===== src/rtl/gpu_pkg.sv =====
// Shared constants, register map and FSM encoding for the VRAM fill engine.
package gpu_pkg;

    // Framebuffer geometry and VRAM address width
    localparam int unsigned FB_W   = 200;
    localparam int unsigned FB_H   = 150;
    localparam int unsigned ADDR_W = 15;

    // MMIO register offsets
    localparam logic [2:0] REG_X0     = 3'd0;
    localparam logic [2:0] REG_Y0     = 3'd1;
    localparam logic [2:0] REG_W      = 3'd2;
    localparam logic [2:0] REG_H      = 3'd3;
    localparam logic [2:0] REG_COLOUR = 3'd4;
    localparam logic [2:0] REG_CTRL   = 3'd5;

    // CTRL register strobe bits
    localparam int unsigned CTRL_START_BIT = 0;
    localparam int unsigned CTRL_CLR_BIT   = 1;

    // Engine states
    typedef enum logic [1:0] {
        ST_IDLE  = 2'd0,
        ST_SETUP = 2'd1,
        ST_FILL  = 2'd2,
        ST_DONE  = 2'd3
    } fill_state_e;

    // Unsigned minimum of two bytes, used for clipping the rectangle extent
    function automatic logic [7:0] min_u8(input logic [7:0] a, input logic [7:0] b);
        return (a < b) ? a : b;
    endfunction

endpackage


===== src/rtl/fill_addr_gen.sv =====
// Raster address generator for the fill engine. Its counters describe the pixel
// currently on the VRAM port; o_next_addr is the address the port will carry next
// cycle (first pixel when loading, next raster pixel when stepping).
module fill_addr_gen
    import gpu_pkg::*;
#(
    parameter int unsigned P_FB_W   = FB_W,
    parameter int unsigned P_ADDR_W = ADDR_W
) (
    input  logic                clk,
    input  logic                rst_n,
    input  logic                i_load,
    input  logic                i_step,
    input  logic [7:0]          i_x0,
    input  logic [7:0]          i_y0,
    input  logic [7:0]          i_we,
    input  logic [7:0]          i_he,
    output logic [P_ADDR_W-1:0] o_next_addr,
    output logic                o_last
);

    localparam logic [P_ADDR_W-1:0] LP_STRIDE = P_ADDR_W'(P_FB_W);

    logic [7:0]          r_x0;
    logic [7:0]          r_we;
    logic [7:0]          r_he;
    logic [7:0]          r_x;
    logic [7:0]          r_col;
    logic [7:0]          r_row;
    logic [P_ADDR_W-1:0] r_row_base;

    logic [7:0]          w_x_nxt;
    logic [7:0]          w_col_nxt;
    logic [7:0]          w_row_nxt;
    logic [P_ADDR_W-1:0] w_row_base_nxt;
    logic [P_ADDR_W-1:0] w_row_base0;
    logic                w_end_row;

    // The only multiply in the engine: start-of-rectangle row base
    assign w_row_base0 = P_ADDR_W'(i_y0) * LP_STRIDE;

    assign w_end_row = (r_col == (r_we - 8'd1));
    assign o_last    = w_end_row && (r_row == (r_he - 8'd1));

    // Next counter values: load the first pixel, or advance in raster order
    always_comb begin
        w_x_nxt        = r_x;
        w_col_nxt      = r_col;
        w_row_nxt      = r_row;
        w_row_base_nxt = r_row_base;
        if (i_load) begin
            w_x_nxt        = i_x0;
            w_col_nxt      = 8'd0;
            w_row_nxt      = 8'd0;
            w_row_base_nxt = w_row_base0;
        end else if (i_step) begin
            if (w_end_row) begin
                w_x_nxt        = r_x0;
                w_col_nxt      = 8'd0;
                w_row_nxt      = r_row + 8'd1;
                w_row_base_nxt = r_row_base + LP_STRIDE;
            end else begin
                w_x_nxt        = r_x + 8'd1;
                w_col_nxt      = r_col + 8'd1;
                w_row_nxt      = r_row;
                w_row_base_nxt = r_row_base;
            end
        end else begin
            w_x_nxt        = r_x;
            w_col_nxt      = r_col;
            w_row_nxt      = r_row;
            w_row_base_nxt = r_row_base;
        end
    end

    assign o_next_addr = w_row_base_nxt + P_ADDR_W'(w_x_nxt);

    // Counter and latched-geometry registers
    always_ff @(posedge clk or negedge rst_n) begin
        if (!rst_n) begin
            r_x0       <= 8'd0;
            r_we       <= 8'd0;
            r_he       <= 8'd0;
            r_x        <= 8'd0;
            r_col      <= 8'd0;
            r_row      <= 8'd0;
            r_row_base <= '0;
        end else begin
            if (i_load) begin
                r_x0 <= i_x0;
                r_we <= i_we;
                r_he <= i_he;
            end
            r_x        <= w_x_nxt;
            r_col      <= w_col_nxt;
            r_row      <= w_row_nxt;
            r_row_base <= w_row_base_nxt;
        end
    end

endmodule


===== src/rtl/vram_fill_engine.sv =====
// MMIO-programmed rectangle fill engine driving the VRAM write port, one pixel
// per clock in raster order. Register file and FSM live here; raster address
// sequencing is in fill_addr_gen.
module vram_fill_engine #(
    parameter int unsigned FB_W   = gpu_pkg::FB_W,
    parameter int unsigned FB_H   = gpu_pkg::FB_H,
    parameter int unsigned ADDR_W = gpu_pkg::ADDR_W
) (
    input  logic              clk,
    input  logic              rst_n,
    input  logic              mmio_we_i,
    input  logic [2:0]        mmio_addr_i,
    input  logic [7:0]        mmio_data_i,
    output logic [1:0]        status_o,
    output logic              done_o,
    output logic              v_we_o,
    output logic [ADDR_W-1:0] v_addr_o,
    output logic [7:0]        v_data_o
);

    import gpu_pkg::fill_state_e;
    import gpu_pkg::ST_IDLE;
    import gpu_pkg::ST_SETUP;
    import gpu_pkg::ST_FILL;
    import gpu_pkg::ST_DONE;
    import gpu_pkg::REG_X0;
    import gpu_pkg::REG_Y0;
    import gpu_pkg::REG_W;
    import gpu_pkg::REG_H;
    import gpu_pkg::REG_COLOUR;
    import gpu_pkg::REG_CTRL;
    import gpu_pkg::CTRL_START_BIT;
    import gpu_pkg::CTRL_CLR_BIT;
    import gpu_pkg::min_u8;

    localparam logic [7:0] LP_FB_W8 = 8'(FB_W);
    localparam logic [7:0] LP_FB_H8 = 8'(FB_H);

    // Programmed registers (CPU view)
    logic [7:0]        r_reg_x0;
    logic [7:0]        r_reg_y0;
    logic [7:0]        r_reg_w;
    logic [7:0]        r_reg_h;
    logic [7:0]        r_reg_colour;

    // Engine state and registered outputs
    fill_state_e       r_state;
    logic [7:0]        r_colour;
    logic              r_err;
    logic              r_busy;
    logic              r_done;
    logic              r_v_we;
    logic [ADDR_W-1:0] r_v_addr;
    logic [7:0]        r_v_data;

    fill_state_e       w_state_nxt;
    logic              w_start;
    logic              w_clr;
    logic              w_err_nxt;
    logic              w_load;
    logic              w_step;
    logic              w_last;
    logic              w_empty;
    logic [7:0]        w_we;
    logic [7:0]        w_he;
    logic [ADDR_W-1:0] w_next_addr;

    assign w_start = mmio_we_i && (mmio_addr_i == REG_CTRL) && mmio_data_i[CTRL_START_BIT];
    assign w_clr   = mmio_we_i && (mmio_addr_i == REG_CTRL) && mmio_data_i[CTRL_CLR_BIT];

    // Clipped extent; spans are only meaningful when the origin is on-screen,
    // and an off-screen origin forces the empty case anyway
    assign w_we    = min_u8(r_reg_w, LP_FB_W8 - r_reg_x0);
    assign w_he    = min_u8(r_reg_h, LP_FB_H8 - r_reg_y0);
    assign w_empty = (r_reg_x0 >= LP_FB_W8) || (r_reg_y0 >= LP_FB_H8) ||
                     (w_we == 8'd0) || (w_he == 8'd0);

    // Clear is applied before start, so clear+start while busy leaves err set
    assign w_err_nxt = (w_start && (r_state != ST_IDLE)) ? 1'b1 :
                       (w_clr ? 1'b0 : r_err);

    fill_addr_gen #(
        .P_FB_W   (FB_W),
        .P_ADDR_W (ADDR_W)
    ) u_addr_gen (
        .clk         (clk),
        .rst_n       (rst_n),
        .i_load      (w_load),
        .i_step      (w_step),
        .i_x0        (r_reg_x0),
        .i_y0        (r_reg_y0),
        .i_we        (w_we),
        .i_he        (w_he),
        .o_next_addr (w_next_addr),
        .o_last      (w_last)
    );

    // Next-state logic and address-generator control
    always_comb begin
        w_state_nxt = r_state;
        w_load      = 1'b0;
        w_step      = 1'b0;
        case (r_state)
            ST_IDLE: begin
                if (w_start) begin
                    w_state_nxt = ST_SETUP;
                end else begin
                    w_state_nxt = ST_IDLE;
                end
            end
            ST_SETUP: begin
                w_load = 1'b1;
                if (w_empty) begin
                    w_state_nxt = ST_DONE;
                end else begin
                    w_state_nxt = ST_FILL;
                end
            end
            ST_FILL: begin
                if (w_last) begin
                    w_state_nxt = ST_DONE;
                end else begin
                    w_step      = 1'b1;
                    w_state_nxt = ST_FILL;
                end
            end
            ST_DONE: begin
                w_state_nxt = ST_IDLE;
            end
            default: begin
                w_state_nxt = ST_IDLE;
            end
        endcase
    end

    // CPU-visible register file; CTRL bits are strobes and are not stored
    always_ff @(posedge clk or negedge rst_n) begin
        if (!rst_n) begin
            r_reg_x0     <= 8'd0;
            r_reg_y0     <= 8'd0;
            r_reg_w      <= 8'd0;
            r_reg_h      <= 8'd0;
            r_reg_colour <= 8'd0;
        end else if (mmio_we_i) begin
            case (mmio_addr_i)
                REG_X0:     r_reg_x0     <= mmio_data_i;
                REG_Y0:     r_reg_y0     <= mmio_data_i;
                REG_W:      r_reg_w      <= mmio_data_i;
                REG_H:      r_reg_h      <= mmio_data_i;
                REG_COLOUR: r_reg_colour <= mmio_data_i;
                default:    ;
            endcase
        end
    end

    // FSM state, latched colour and sticky error
    always_ff @(posedge clk or negedge rst_n) begin
        if (!rst_n) begin
            r_state  <= ST_IDLE;
            r_colour <= 8'd0;
            r_err    <= 1'b0;
        end else begin
            r_state <= w_state_nxt;
            r_err   <= w_err_nxt;
            if (w_load) begin
                r_colour <= r_reg_colour;
            end
        end
    end

    // Registered outputs, computed from the next state so they line up with it
    always_ff @(posedge clk or negedge rst_n) begin
        if (!rst_n) begin
            r_busy   <= 1'b0;
            r_done   <= 1'b0;
            r_v_we   <= 1'b0;
            r_v_addr <= '0;
            r_v_data <= 8'd0;
        end else begin
            r_busy <= (w_state_nxt != ST_IDLE);
            r_done <= (w_state_nxt == ST_DONE);
            r_v_we <= (w_state_nxt == ST_FILL);
            if (w_state_nxt == ST_FILL) begin
                r_v_addr <= w_next_addr;
                r_v_data <= w_load ? r_reg_colour : r_colour;
            end
        end
    end

    assign status_o = {r_err, r_busy};
    assign done_o   = r_done;
    assign v_we_o   = r_v_we;
    assign v_addr_o = r_v_addr;
    assign v_data_o = r_v_data;

endmodule


===== config.mk =====
export PLATFORM = ihp-sg13g2
export DESIGN_NAME = vram_fill_engine
export DESIGN_NICKNAME = d
export VERILOG_FILES = /design/src/rtl/gpu_pkg.sv /design/src/rtl/fill_addr_gen.sv /design/src/rtl/vram_fill_engine.sv
export SDC_FILE = /design/constraint.sdc
export NUM_CORES = 1
export LEC_CHECK = 0
export ABC_AREA = 1
export BUFFER_PORTS_ARGS = -buffer_cell sg13g2_buf_2
export CORE_MARGIN = 24
export CORE_UTILIZATION = 40
export DETAILED_ROUTE_END_ITERATION = 8
export GPL_TIMING_DRIVEN = 0
export PLACE_DENSITY = 0.61
export SYNTH_ARGS = -nofsm -noshare
export SYNTH_HDL_FRONTEND = slang
export SYNTH_SLANG_ARGS = --single-unit

===== constraint.sdc =====
create_clock -name clk -period 2.9 [get_ports clk]
set_clock_uncertainty 0.1 [all_clocks]
set_input_delay 0.87 -clock clk [delete_from_list [all_inputs] [get_ports clk]]
set_output_delay 0.87 -clock clk [all_outputs]
set_load 0.03 [all_outputs]

## After elaboration in Yosys (flattened, before gate mapping)

Index checks and enable logic that the tools add are counted.

- $add $sub $neg: 9
- Multipliers: 1
- $lt $le $gt $ge: 4
- Equality and inequality tests: 12
- Multiplexer cells: 24
- Reduce and logical (&&, ||, !) cells: 23

Operator list:

| operator | number |
|---|---|
| 8-bit 2-to-1 mux | 12 |
| 15-bit 2-to-1 mux | 3 |
| 8-bit by 1-bit adder with 8-bit output, second input constant | 3 |
| 8-bit == test | 2 |
| 8-bit >= comparator, second input constant | 2 |
| 8-bit zero test | 2 |
| 8-bit < comparator | 2 |
| 8-bit by 1-bit subtractor with 8-bit output, second input constant | 2 |
| 8-bit subtractor, first input constant | 2 |
| 15-bit by 8-bit adder with 15-bit output | 1 |
| 15-bit by 8-bit adder with 15-bit output, second input constant | 1 |
| 8-bit by 5-bit multiplier with 12-bit output, second input constant | 1 |
| 2-bit AND reduction | 6 |
| 2-bit nonzero test | 5 |
| 2-bit == test, second input constant | 4 |
| 1-bit 2-to-1 mux | 8 |
| 2-bit case mux with 4 select lines | 1 |
| 3-bit by 2-bit == test with 1-bit output, second input constant | 2 |
| 3-bit == test, second input constant | 2 |
| 1-bit logical AND | 5 |
| 3-bit by 1-bit == test with 1-bit output, second input constant | 1 |
| 3-bit zero test | 1 |
| 1-bit logical OR | 3 |
| 2-bit by 1-bit == test with 1-bit output, second input constant | 1 |
| 2-bit zero test | 1 |

- Bits in registers: 140
- Bits of input ports: 14
- Output and inout bits: 27
- Word-level logic and storage cells: 93

## Logic depth before layout (Yosys ltp)

Gate-level depths: netlist (run 1).

- Depth after elaboration: 9
- Depth in mapped cells: 30
- Mapped depth without buffers: 29

## By module

A second synthesis (run 1) with hierarchy kept.

- Cell total of the unflattened synthesis: 1038
- Area total of the unflattened synthesis: 14794.3 um^2

Modules (own cells, without submodules):

| module | times used | cells each | area each (um^2) | seq. area each (um^2) |
|---|---|---|---|---|
| fill_addr_gen | 1 | 556 | 7511.4 | 3086.3 |
| vram_fill_engine | 1 | 482 | 7282.9 | 3772.1 |

## Worst setup path before layout (run 1)

No wires, ideal clock.

- Kind: register -> register
- From: register u_addr_gen.r_we[0]
- To: register r_v_addr[13], in the netlist v_addr_o[13]
- Setup time: 130 ps
- Arrival: 2418 ps
- Required time: 2670 ps
- Setup slack: 252 ps
- Cell stages (with the launch flop): 28
- Buffers on the path: 2
- Clock period less this slack: 2648 ps
- Cells stage by stage: dfrbpq_1 -> nor2_2 -> nand3_1 -> nor2b_2 -> nand3_1 -> nand3_1 -> nand3_1 -> nor2_2 -> buf_8 -> a21oi_2 -> nor2_2 -> buf_8 -> nand2_2 -> a21oi_2 -> a21oi_2 -> o21ai_1 -> nand2_2 -> nand2_2 -> nand2_2 -> nand2_2 -> nand3_1 -> nand2_2 -> nand4_1 -> nor2_2 -> nand2b_2 -> nand2b_2 -> nand3_1 -> o21ai_1

- Cells in the longest elaborated chain, start to end: 8
- Elaborated cells between the ends (all ways): 15
- Classes of those cells: 2 x add/sub; 2 x eq/ne; 10 x mux; 1 x reduce/logical

Ends and longest elaborated chain:

| what | RTL line | source |
|---|---|---|
| from (decl) | fill_addr_gen.sv:25 | `logic [7:0] r_we;` |
| from (signal assigned) | fill_addr_gen.sv:91 | `r_we <= i_we;` |
| 8-bit by 1-bit subtractor with 8-bit output (*) | fill_addr_gen.sv:42 | `assign w_end_row = (r_col == (r_we - 8'd1));` |
| 8-bit == test (*) | fill_addr_gen.sv:42 |  |
| 1-bit logical AND | fill_addr_gen.sv:43 | `assign o_last = w_end_row && (r_row == (r_he - 8'd1));` |
| 1-bit 2-to-1 mux | vram_fill_engine.sv:120 | `if (w_last) begin` |
| 1-bit 2-to-1 mux | vram_fill_engine.sv:103 | `case (r_state)` |
| 15-bit 2-to-1 mux or 8-bit 2-to-1 mux (tied branches) | fill_addr_gen.sv:56 | `end else if (i_step) begin` |
| 15-bit 2-to-1 mux or 8-bit 2-to-1 mux (tied branches) | fill_addr_gen.sv:51 | `if (i_load) begin` |
| 15-bit by 8-bit adder with 15-bit output | fill_addr_gen.sv:76 | `assign o_next_addr = w_row_base_nxt + P_ADDR_W'(w_x_nxt);` |
| to (signal assigned) | vram_fill_engine.sv:184 | `r_v_addr <= w_next_addr;` |
| to (decl) | vram_fill_engine.sv:53 | `logic [ADDR_W-1:0] r_v_addr;` |

Every way passes the cells marked *; elsewhere a longest branch is shown, timed or not.
A chain may end at the register's enable or synchronous reset.

## Worst setup path after layout (run 1)

- From: register u_addr_gen.r_we[2]
- To: register r_v_addr[6], in the netlist v_addr_o[6]

- Cells in the longest elaborated chain, start to end: 8
- Elaborated cells between the ends (all ways): 15
- Classes of those cells: 2 x add/sub; 2 x eq/ne; 10 x mux; 1 x reduce/logical

Ends and longest elaborated chain:

| what | RTL line | source |
|---|---|---|
| 8-bit by 1-bit subtractor with 8-bit output (*) | fill_addr_gen.sv:42 |  |
| 8-bit == test (*) | fill_addr_gen.sv:42 |  |
| 1-bit logical AND | fill_addr_gen.sv:43 |  |
| 1-bit 2-to-1 mux | vram_fill_engine.sv:120 |  |
| 1-bit 2-to-1 mux | vram_fill_engine.sv:103 |  |
| 15-bit 2-to-1 mux (*) | fill_addr_gen.sv:56 |  |
| 15-bit 2-to-1 mux (*) | fill_addr_gen.sv:51 |  |
| via u_addr_gen.w_row_base_nxt[4] | fill_addr_gen.sv:35 | `logic [P_ADDR_W-1:0] w_row_base_nxt;` |
| 15-bit by 8-bit adder with 15-bit output (*) | fill_addr_gen.sv:76 |  |

Mark *: on every way through the listed nets, which the timed path passes. The rest lies on a longest branch.

==> results of run 1 <==
==> per-layer routing <==
metal	vias up	global-route usage
Metal5	-	0
Metal4	0	0.00244
Metal3	164	0.117
Metal2	3356	0.179
Metal1	3837	-
==> layout make-up <==
cell class	instances	area (sq um)
Clock buffer	49	1500
Timing Repair Buffer	225	2090
Sequential cell	140	6870
Buffer	35	357
Inverter	108	628
Clock inverter	12	65.3
Fill cell	1988	16800
Multi-Input combinational cell	688	6530
==> metrics by stage <==
step	std cells	power (mW)	hold slack [ps]	util	instance area (sq um)
final	1257	9.33	185	0.518	18000
after CTS	1249	8.92	178	0.504	17600
after global routing	1257	9.83	203	0.518	18000
after detailed placement	1064	6.07	169	0.427	14900
after floorplan	976	5.45	157	-	14200
after global placement	1016	6.00	170	0.417	14500
==> cell usage after synthesis <==
library cell	instances
nor3_1	20
xor2_1	13
buf_2	3
a221oi_1	1
nor2b_2	1
xnor2_1	41
dfrbpq_1	140
and2_1	8
buf_4	2
a21oi_2	5
a21oi_1	61
inv_1	107
nor2_2	6
o21ai_1	109
a22oi_1	9
nor2_1	97
nor3_2	1
nand4_1	14
buf_8	3
nand2_1	182
inv_2	1
nor4_1	4
nand3b_1	4
nor2b_1	6
buf_1	32
and3_1	2
nand3_1	43
mux2_1	17
nand2b_2	2
nand2b_1	25
a21o_1	5
nand2_2	12
==> flip-flops by register name, indices dropped and copies added (netlist names), 2 cells and up <==
register and cells:
u_addr_gen.r_x 8, v_data_o 8, r_reg_colour 8, r_reg_y0 8, v_addr_o 15, r_state 2
r_colour 8, u_addr_gen.r_col 8, u_addr_gen.r_row_base 15, r_reg_h 8, u_addr_gen.r_x0 8, r_reg_w 8
u_addr_gen.r_we 8, r_reg_x0 8, u_addr_gen.r_he 8, u_addr_gen.r_row 8
==> worst reg2reg max path, delay by kind of cell, from the launching register on <==
kind            cells  stage delay, ps
flops               1             180
simple gates       13            1100
buf+inv            16            1110
compound gates      4             340
==> power groups by stage <==
stage                     registers [mW]  clock network, mW  logic (mW)
after detailed placement            3.73                  0        2.34
final                               3.72               2.37        3.23
after floorplan                     3.79                  0        1.66
after CTS                           3.71               2.39        2.82
after global placement              3.73                  0        2.27
after global routing                3.77               2.49        3.57
==> path summary, 6_finish.rpt <==
path | to | start | slack [ps]
hold reg to reg | v_addr_o[1] | v_addr_o[1] | 190
setup / recovery | v_addr_o[6] | u_addr_gen.r_we[2] | -60
hold / removal | v_addr_o[1] | v_addr_o[1] | 190
max in group asynchronous | r_reg_colour[0] | rst_n | 1140
min in group asynchronous | v_addr_o[5] | rst_n | 810
setup reg to reg | v_addr_o[6] | u_addr_gen.r_we[2] | -60
==> what timing repair did <==
item	in CTS	in global routing
gates resized for setup	50	66
setup buffers	130	44
cloned	0	0
pin swaps	30	54
setup endpoints to repair	24	27
==> logic make-up (layout without fill, tap and decap cells) <==
family | count (synthesis) | count (layout) | synth area share
DFF | 140 | 140 | 0.484
and+or+nand+nor | 427 | 427 | 0.245
muxes | 17 | 17 | 0.0218
xor gates and xnor gates | 54 | 54 | 0.0553
buffers and inverters | 148 | 429 | 0.0670
AOI/OAI and AO/OA | 190 | 190 | 0.126
==> impl_metrics.toml, run 1 <==
[floorplan]
dieArea_sq_mm = 0.0558
io_pins = 41
core-area_sq_mm = 0.0349
initial_core_util = 0.406
die_h_um = 236
taps = 0
row_count = 49
die_x_um = 236

[clocking]
cts_tree = "built"
clkLatencyLatePin_ps = 370
clk_pin_slew_ps = 30
cts.hold.buffers_added = 0
htree_levels = 5
clockBufferDepth = 3
clkSinkCount = 140
cts_buffers = 49
cts-root-buf = "buf_8"

[global_route]
grt_pass1_wl_um = 47400
grt_max_degree = 17
grtUsageTotal = 0.0730
gr-total-overflow = 0
antenna_found_initial = 0
grt_pass1_vias = 7325

[sta]
layout_setup_ws_ps = -64.4
fanout_violations = 1
slew_viol_final = 0
fin_crit_ps = 2960
setup_tns_ps = -240
setup_viol_count_final = 6
relSlewSlack = 0.863
max_freq_mhz = 337
hold_viol_final = 0
timing.final.crit_share = 1.02
rsz0062_at_grt = "true"
worst_pin_slew_ps = 342

[drt]
drt_iter0_drc = 320
wl_metal3_um = 13500
wl_um = 30600
drcViolationCount = 0
ant_nets = 0
dr.pass1.iters = 4
viasPerCell = 5.85
dr_total_vias = 7357
wl_metal2_um = 16000
wl_metal4_um = 1080
wl_per_cell_um = 24.3
dr.max_layer_used = "Metal4"

[yosys]
synth_top_area_share = 0.484
syn_area_sq_mm = 0.0142
seq_area_frac_synth = 0.484
syn_nets = 990
postSynthAreaPerCell_sq_um = 14.5
synthCells = 976
synth-seq-cells = 140
synth_top_area_cell = "dfrbpq_1"
ys_warn_count = 1
synth_area_leaders = "dfrbpq_1 48%, nand2_1 9.3%, o21ai_1 7.0%"
synth_cell_type_count = 32

[run]
drv_cap = 0

[placed_design]
numPortBuffers = 40
dpl.hpwl_um = 21500
dpl_worst_slack_ps = -952
gp_congestion = 0.469

[cells_and_area]
diodes = 0
syn_to_final_growth_pct = 27.4
final_layout_size_suffix_gt1_frac = 0.166
final_common_cell = "buf_1"
layout_common_cells = "180 x buf_1, 165 x nand2_1, 134 x dfrbpq_1"
nets = 1261

[power]
seqPwrFrac = 0.399
p_sw_frac = 0.287
p_clk_frac = 0.254
ir_drop_uv = 9960
power.leakage_nw = 1170
p_per_area_mw_per_mm2 = 517
power_frac_comb = 0.347
power.switching_mw = 2.68
internal_power_mw = 6.65

[setup_path]
cp_max_fo = 6
worstPathArrival_ps = 3110
cpPeakStageDelay_ps = 180
start_kind = "flip-flop"
setup.worst_path.class = "flip-flop to flip-flop"
crit_buf_inv = 16
crit_cells = 33
crit_family = "buffers and inverters"
crit_top_cell = "buf_1"
reg2regPathDepth = 33
crit_slowest_cell = "dfrbpq_1"
critPathRequiredTime_ps = 3050
cp-end-kind = "flip-flop"

[worst_hold_path]
hold_depth = 2
holdCritPathClass = "flip-flop to flip-flop"

[run_status]
failed_checks = "fanout limit, setup timing"
outcome = "finished with violations"
Note: power is estimated with default switching activity, not from simulation.
==> run 2, diff against run 1 <==
SETUP_SLACK_MARGIN = 0.02   (was unset)
SKIP_CTS_REPAIR_TIMING = 1   (was unset)
==> impl_metrics.toml, run 2 (synthesis gave the netlist of run 1 again) <==
[run_status]
outcome = "finished with violations"
failed_checks = "fanout limit, setup timing"

[sta]
slew_viol_final = 0
hold_viol_final = 0
fin_crit_ps = 3090
setup_viol_count_final = 6
timing.final.crit_share = 1.07
worst_pin_slew_ps = 335
rsz0062_at_grt = "true"
layout_setup_ws_ps = -194
relSlewSlack = 0.866
max_freq_mhz = 323
fanout_violations = 1
fin_worst_hold_slack_ps = 185

[power]
power.leakage_nw = 1200
p_per_area_mw_per_mm2 = 510
ir_drop_uv = 11300

[setup_path]
worstReg2RegEnd = "v_addr_o[11]"
critPathRequiredTime_ps = 3040
cp-startpoint = "u_addr_gen.r_we[1]"
start_kind = "flip-flop"
reg2reg_from = "u_addr_gen.r_we[1]"
cp_max_fo = 6
setup.worst_path.class = "flip-flop to flip-flop"
crit_top_cell = "nand2_2"
rrSetupSlack_ps = -190
crit_end = "v_addr_o[11]"
crit_slowest_cell = "xor2_1"
worstPathArrival_ps = 3230
cp-end-kind = "flip-flop"
reg2regPathDepth = 29
cpPeakStageDelay_ps = 200

[clocking]
clkLatencyLatePin_ps = 370
cts_buffers = 49
clockBufferDepth = 3
htree_levels = 5
cts_tree = "built"
clk_pin_slew_ps = 30
clkSinkCount = 140
cts-root-buf = "buf_8"

[global_route]
antenna_found_initial = 0
gr-total-overflow = 0
grt_pass1_vias = 6761
grt_pass1_wl_um = 43800
grtUsageTotal = 0.0677
grt_max_degree = 17

[drt]
dr_total_vias = 7042
wl_per_cell_um = 24.7
drcViolationCount = 0
viasPerCell = 5.89
dr.pass1.iters = 4
wl_um = 29500
drt_iter0_drc = 272
ant_nets = 0

[cells_and_area]
fill_cells = 2009
final_common_cell = "nand2_1"
nets = 1199
fin_util = 0.503
seqCellArea_sq_mm = 0.00687
layout.cells.non_filler = 1195
multi_input_area_sq_mm = 0.00649
diodes = 0
layout_common_cells = "166 x nand2_1, 134 x dfrbpq_1, 131 x buf_1"
final_layout_size_suffix_gt1_frac = 0.155
syn_to_final_growth_pct = 23.7

[floorplan]
row_count = 49
io_pins = 41
die_x_um = 236
die_h_um = 236
dieArea_sq_mm = 0.0558
taps = 0
initial_core_util = 0.406
core-area_sq_mm = 0.0349

[worst_hold_path]
holdCritPathClass = "flip-flop to flip-flop"

[run]
drv_cap = 0

[placed_design]
place_inst = 1064
gp_congestion = 0.469
dpl.hpwl_um = 21500
numPortBuffers = 40
-- run 2: cell types whose count changed in the layout (fill, tap and decap cells not counted), sizes merged --
cell | before | now
buf | 309 | 247
-- run 2: cell type report --
cell class	count	area share
inverter	108	0.0358
multi-input combinational	688	0.370
clock inverter	12	0.00373
buffer	36	0.0208
timing repair buffer	162	0.0912
sequential	140	0.392
clock buffer	49	0.0859
-- run 2: stage by stage --
| step | setup TNS, ps | cell area, sq um | total power [mW] | setup WS (ps) |
|---|---|---|---|---|
| 4_1_cts | -14920 | 16400 | 8.46 | -984 |
| 5_1_grt | -3670 | 17500 | 9.40 | -433 |
| 3_5_place_dp | -14250 | 14900 | 6.07 | -952 |
| 2_1_floorplan | 0 | 14200 | 5.45 | 252 |
| 6_report | -733 | 17500 | 8.93 | -194 |
| 3_3_place_gp | -14410 | 14500 | 6.00 | -333 |
-- run 2: worst min-delay path by stage --
stage                        startpoint                  endpoint  cells after the start
2_1_floorplan  u_addr_gen.r_row_base[2]  u_addr_gen.r_row_base[2]                      2
3_3_place_gp   u_addr_gen.r_row_base[2]  u_addr_gen.r_row_base[2]                      2
5_1_grt        u_addr_gen.r_row_base[2]  u_addr_gen.r_row_base[2]                      2
3_5_place_dp   u_addr_gen.r_row_base[2]  u_addr_gen.r_row_base[2]                      2
6_report                    v_addr_o[1]               v_addr_o[1]                      2
4_1_cts        u_addr_gen.r_row_base[2]  u_addr_gen.r_row_base[2]                      2
-- run 2: worst max-delay path: cells and delay by family, from the launching register on --
family	cells	cell delay, ps
flops	1	190
compound gates	2	230
simple gates	19	1580
xor+xnor	3	400
buf+inv	5	480
-- run 2: power by group --
part	total, mW	switching [mW]	internal (mW)
clock	2.37	0.718	1.65
combinational	2.85	1.56	1.29
sequential	3.72	0.257	3.47
total	8.93	2.54	6.40
-- run 2: layer usage --
metal | vias up | routed length (um) | part of all wire | global-route usage
Metal1 | 3715 | - | - | -
Metal2 | 3177 | 15700 | 0.53 | 0.162
Metal3 | 148 | 13000 | 0.44 | 0.114
Metal4 | 2 | 811 | 0.028 | 0
Metal5 | - | 33 | 0.0011 | 0
==> run 3, diff against run 2 <==
SYNTH_HIERARCHICAL = 1   (was unset)
TNS_END_PERCENT = 5   (was unset)
==> impl_metrics.toml, run 3 <==
[power]
p_clk_frac = 0.274
ir_drop_uv = 11600
finalPower_mw = 8.62
power_frac_comb = 0.301
internal_power_mw = 6.15
seqPwrFrac = 0.424
power.leakage_nw = 1270
p_sw_frac = 0.287
power.switching_mw = 2.47
p_per_area_mw_per_mm2 = 491

[placed_design]
place_inst = 1130
numPortBuffers = 40
placed_area_sq_mm = 0.0156
gp_congestion = 0.497
dpl.hpwl_um = 22800
dpl_worst_slack_ps = -1130

[cells_and_area]
fill_cells = 2149
final_layout_size_suffix_gt1_frac = 0.159
final_common_cell = "nand2_1"
nets = 1229
diodes = 0
layout.cells.non_filler = 1225
syn_to_final_growth_pct = 18.8
fin_util = 0.484
stdcell_area_sq_mm = 0.0176
layout_common_cells = "220 x nand2_1, 138 x dfrbpq_1, 134 x inv_1"

[run]
drv_cap = 0

[setup_path]
reg2reg_from = "u_addr_gen/r_we[0]"
crit_buf_inv = 9
critPathRequiredTime_ps = 3050
crit_top_cell = "nand2_2"
cp-end-kind = "flip-flop"
cp-startpoint = "u_addr_gen/r_we[0]"
crit_slowest_cell = "o21ai_1"
worstPathArrival_ps = 3440
crit_family = "simple AND/OR/NAND/NOR gates"
reg2regPathDepth = 36
worstReg2RegEnd = "v_addr_o[14]"
start_kind = "flip-flop"
rrSetupSlack_ps = -390
setup.worst_path.class = "flip-flop to flip-flop"
cpPeakStageDelay_ps = 200
crit_end = "v_addr_o[14]"
crit_cells = 36
cp_max_fo = 5

[yosys]
yosysMostFrequentCell = "nand2_1"
synth_top_area_cell = "dfrbpq_1"
ys.flop_type = "dfrbpq_1"
syn_nets = 1052
postSynthAreaPerCell_sq_um = 14.3
synthTopCellsByCount = "227 x nand2_1, 140 x dfrbpq_1, 125 x inv_1"
syn_area_sq_mm = 0.0148
synthCells = 1038
ys_warn_count = 4
synth_cell_type_count = 34
synth_top_area_share = 0.464
seq_area_frac_synth = 0.464
synth_area_leaders = "dfrbpq_1 46%, nand2_1 11%, o21ai_1 5.8%"
synth-seq-cells = 140

[drt]
dr.pass1.iters = 4
ant_nets = 0
drt_iter0_drc = 324
wl_per_cell_um = 24.5
wl_um = 30100
dr_total_vias = 7176
drcViolationCount = 0
viasPerCell = 5.86

[floorplan]
die_h_um = 240
io_pins = 41
core-area_sq_mm = 0.0363
die_x_um = 240
initial_core_util = 0.408
row_count = 50
dieArea_sq_mm = 0.0578
taps = 0

[sta]
worst_pin_slew_ps = 281
setup_viol_count_final = 9
setup_tns_ps = -1730
rsz0062_at_grt = "true"
fin_worst_hold_slack_ps = 182
timing.final.crit_share = 1.14
fanout_violations = 1
fin_crit_ps = 3290
max_freq_mhz = 304
slew_viol_final = 0
hold_viol_final = 0
layout_setup_ws_ps = -392
relSlewSlack = 0.888

[worst_hold_path]
holdCritPathClass = "flip-flop to flip-flop"

[clocking]
clkSinkCount = 140
htree_levels = 5
cts-root-buf = "buf_8"
clockBufferDepth = 3
clk_pin_slew_ps = 20
cts_buffers = 49
clkLatencyLatePin_ps = 380
cts_tree = "built"

[global_route]
grtUsageTotal = 0.0684
grt_max_degree = 17
antenna_found_initial = 0
grt_pass1_wl_um = 46100
gr-total-overflow = 0
grt_pass1_vias = 7205

[run_status]
failed_checks = "fanout limit, setup timing"
outcome = "finished with violations"
run 3: cell types whose count changed after synthesis, moves of 4 or more:
cell | previous run | this run
a21oi_1 | 61 | 38
buf_1 | 32 | 28
inv_1 | 107 | 125
nand2_1 | 182 | 227
nand2_2 | 12 | 47
nand2b_1 | 25 | 21
nand3_1 | 43 | 58
nand4_1 | 14 | 29
nor2_1 | 97 | 66
nor2_2 | 6 | 11
o21ai_1 | 109 | 95
xnor2_1 | 41 | 45
xor2_1 | 13 | 18
run 3: cell type report:
cell class | instances | area, sq um | share of cell area
multi-input combinational | 735 | 6930 | 0.394
sequential | 140 | 6860 | 0.390
clock buffer | 49 | 1500 | 0.0856
timing repair buffer | 126 | 1110 | 0.0632
inverter | 128 | 722 | 0.0411
buffer | 35 | 390 | 0.0222
clock inverter | 12 | 65.3 | 0.00372
run 3: how the worst min path moves through the flow:
stage | from | to | slack, ps | cells after the start
finish | v_data_o[0] | v_data_o[0] | 180 | 2
global route | v_addr_o[0] | v_addr_o[0] | 200 | 2
CTS | v_addr_o[5] | v_addr_o[5] | 190 | 2
detailed placement | v_data_o[3] | v_data_o[3] | 180 | 2
global placement | u_addr_gen/r_row_base[2] | u_addr_gen/r_row_base[2] | 170 | 2
floorplan | u_addr_gen/r_row_base[2] | u_addr_gen/r_row_base[2] | 160 | 2
run 3: cells by family after synthesis:
| kind of cell | after synthesis | share of synthesized area |
|---|---|---|
| AND/OR/NAND/NOR | 512 | 0.292 |
| buffers and inverters | 163 | 0.0727 |
| AO/OA/AOI/OAI | 145 | 0.0911 |
| flip-flops | 140 | 0.464 |
| XOR/XNOR | 63 | 0.0618 |
| multiplexers | 15 | 0.0184 |
run 3: power groups by stage:
stage	clock, mW	sequential (mW)	combinational, mW
after floorplan	0	3.72	1.72
after global placement	0	3.70	2.31
after detailed placement	0	3.68	2.39
after CTS	2.38	3.66	2.41
after global routing	2.48	3.71	2.88
final	2.37	3.66	2.60
run 3: layer usage:
metal / up-vias / global-route usage / routed length [um]
Metal3: 108 / 0.121 / 14400
Metal1: 3814 / - / -
Metal2: 3254 / 0.155 / 14900
Metal5: - / 0 / 0
Metal4: 0 / 0.00135 / 781
run 3: tightest hold or removal path: stages (launching register included):
cell      delay (ps)
dfrbpq_1         170
nand2_1           40
nand2_1           40
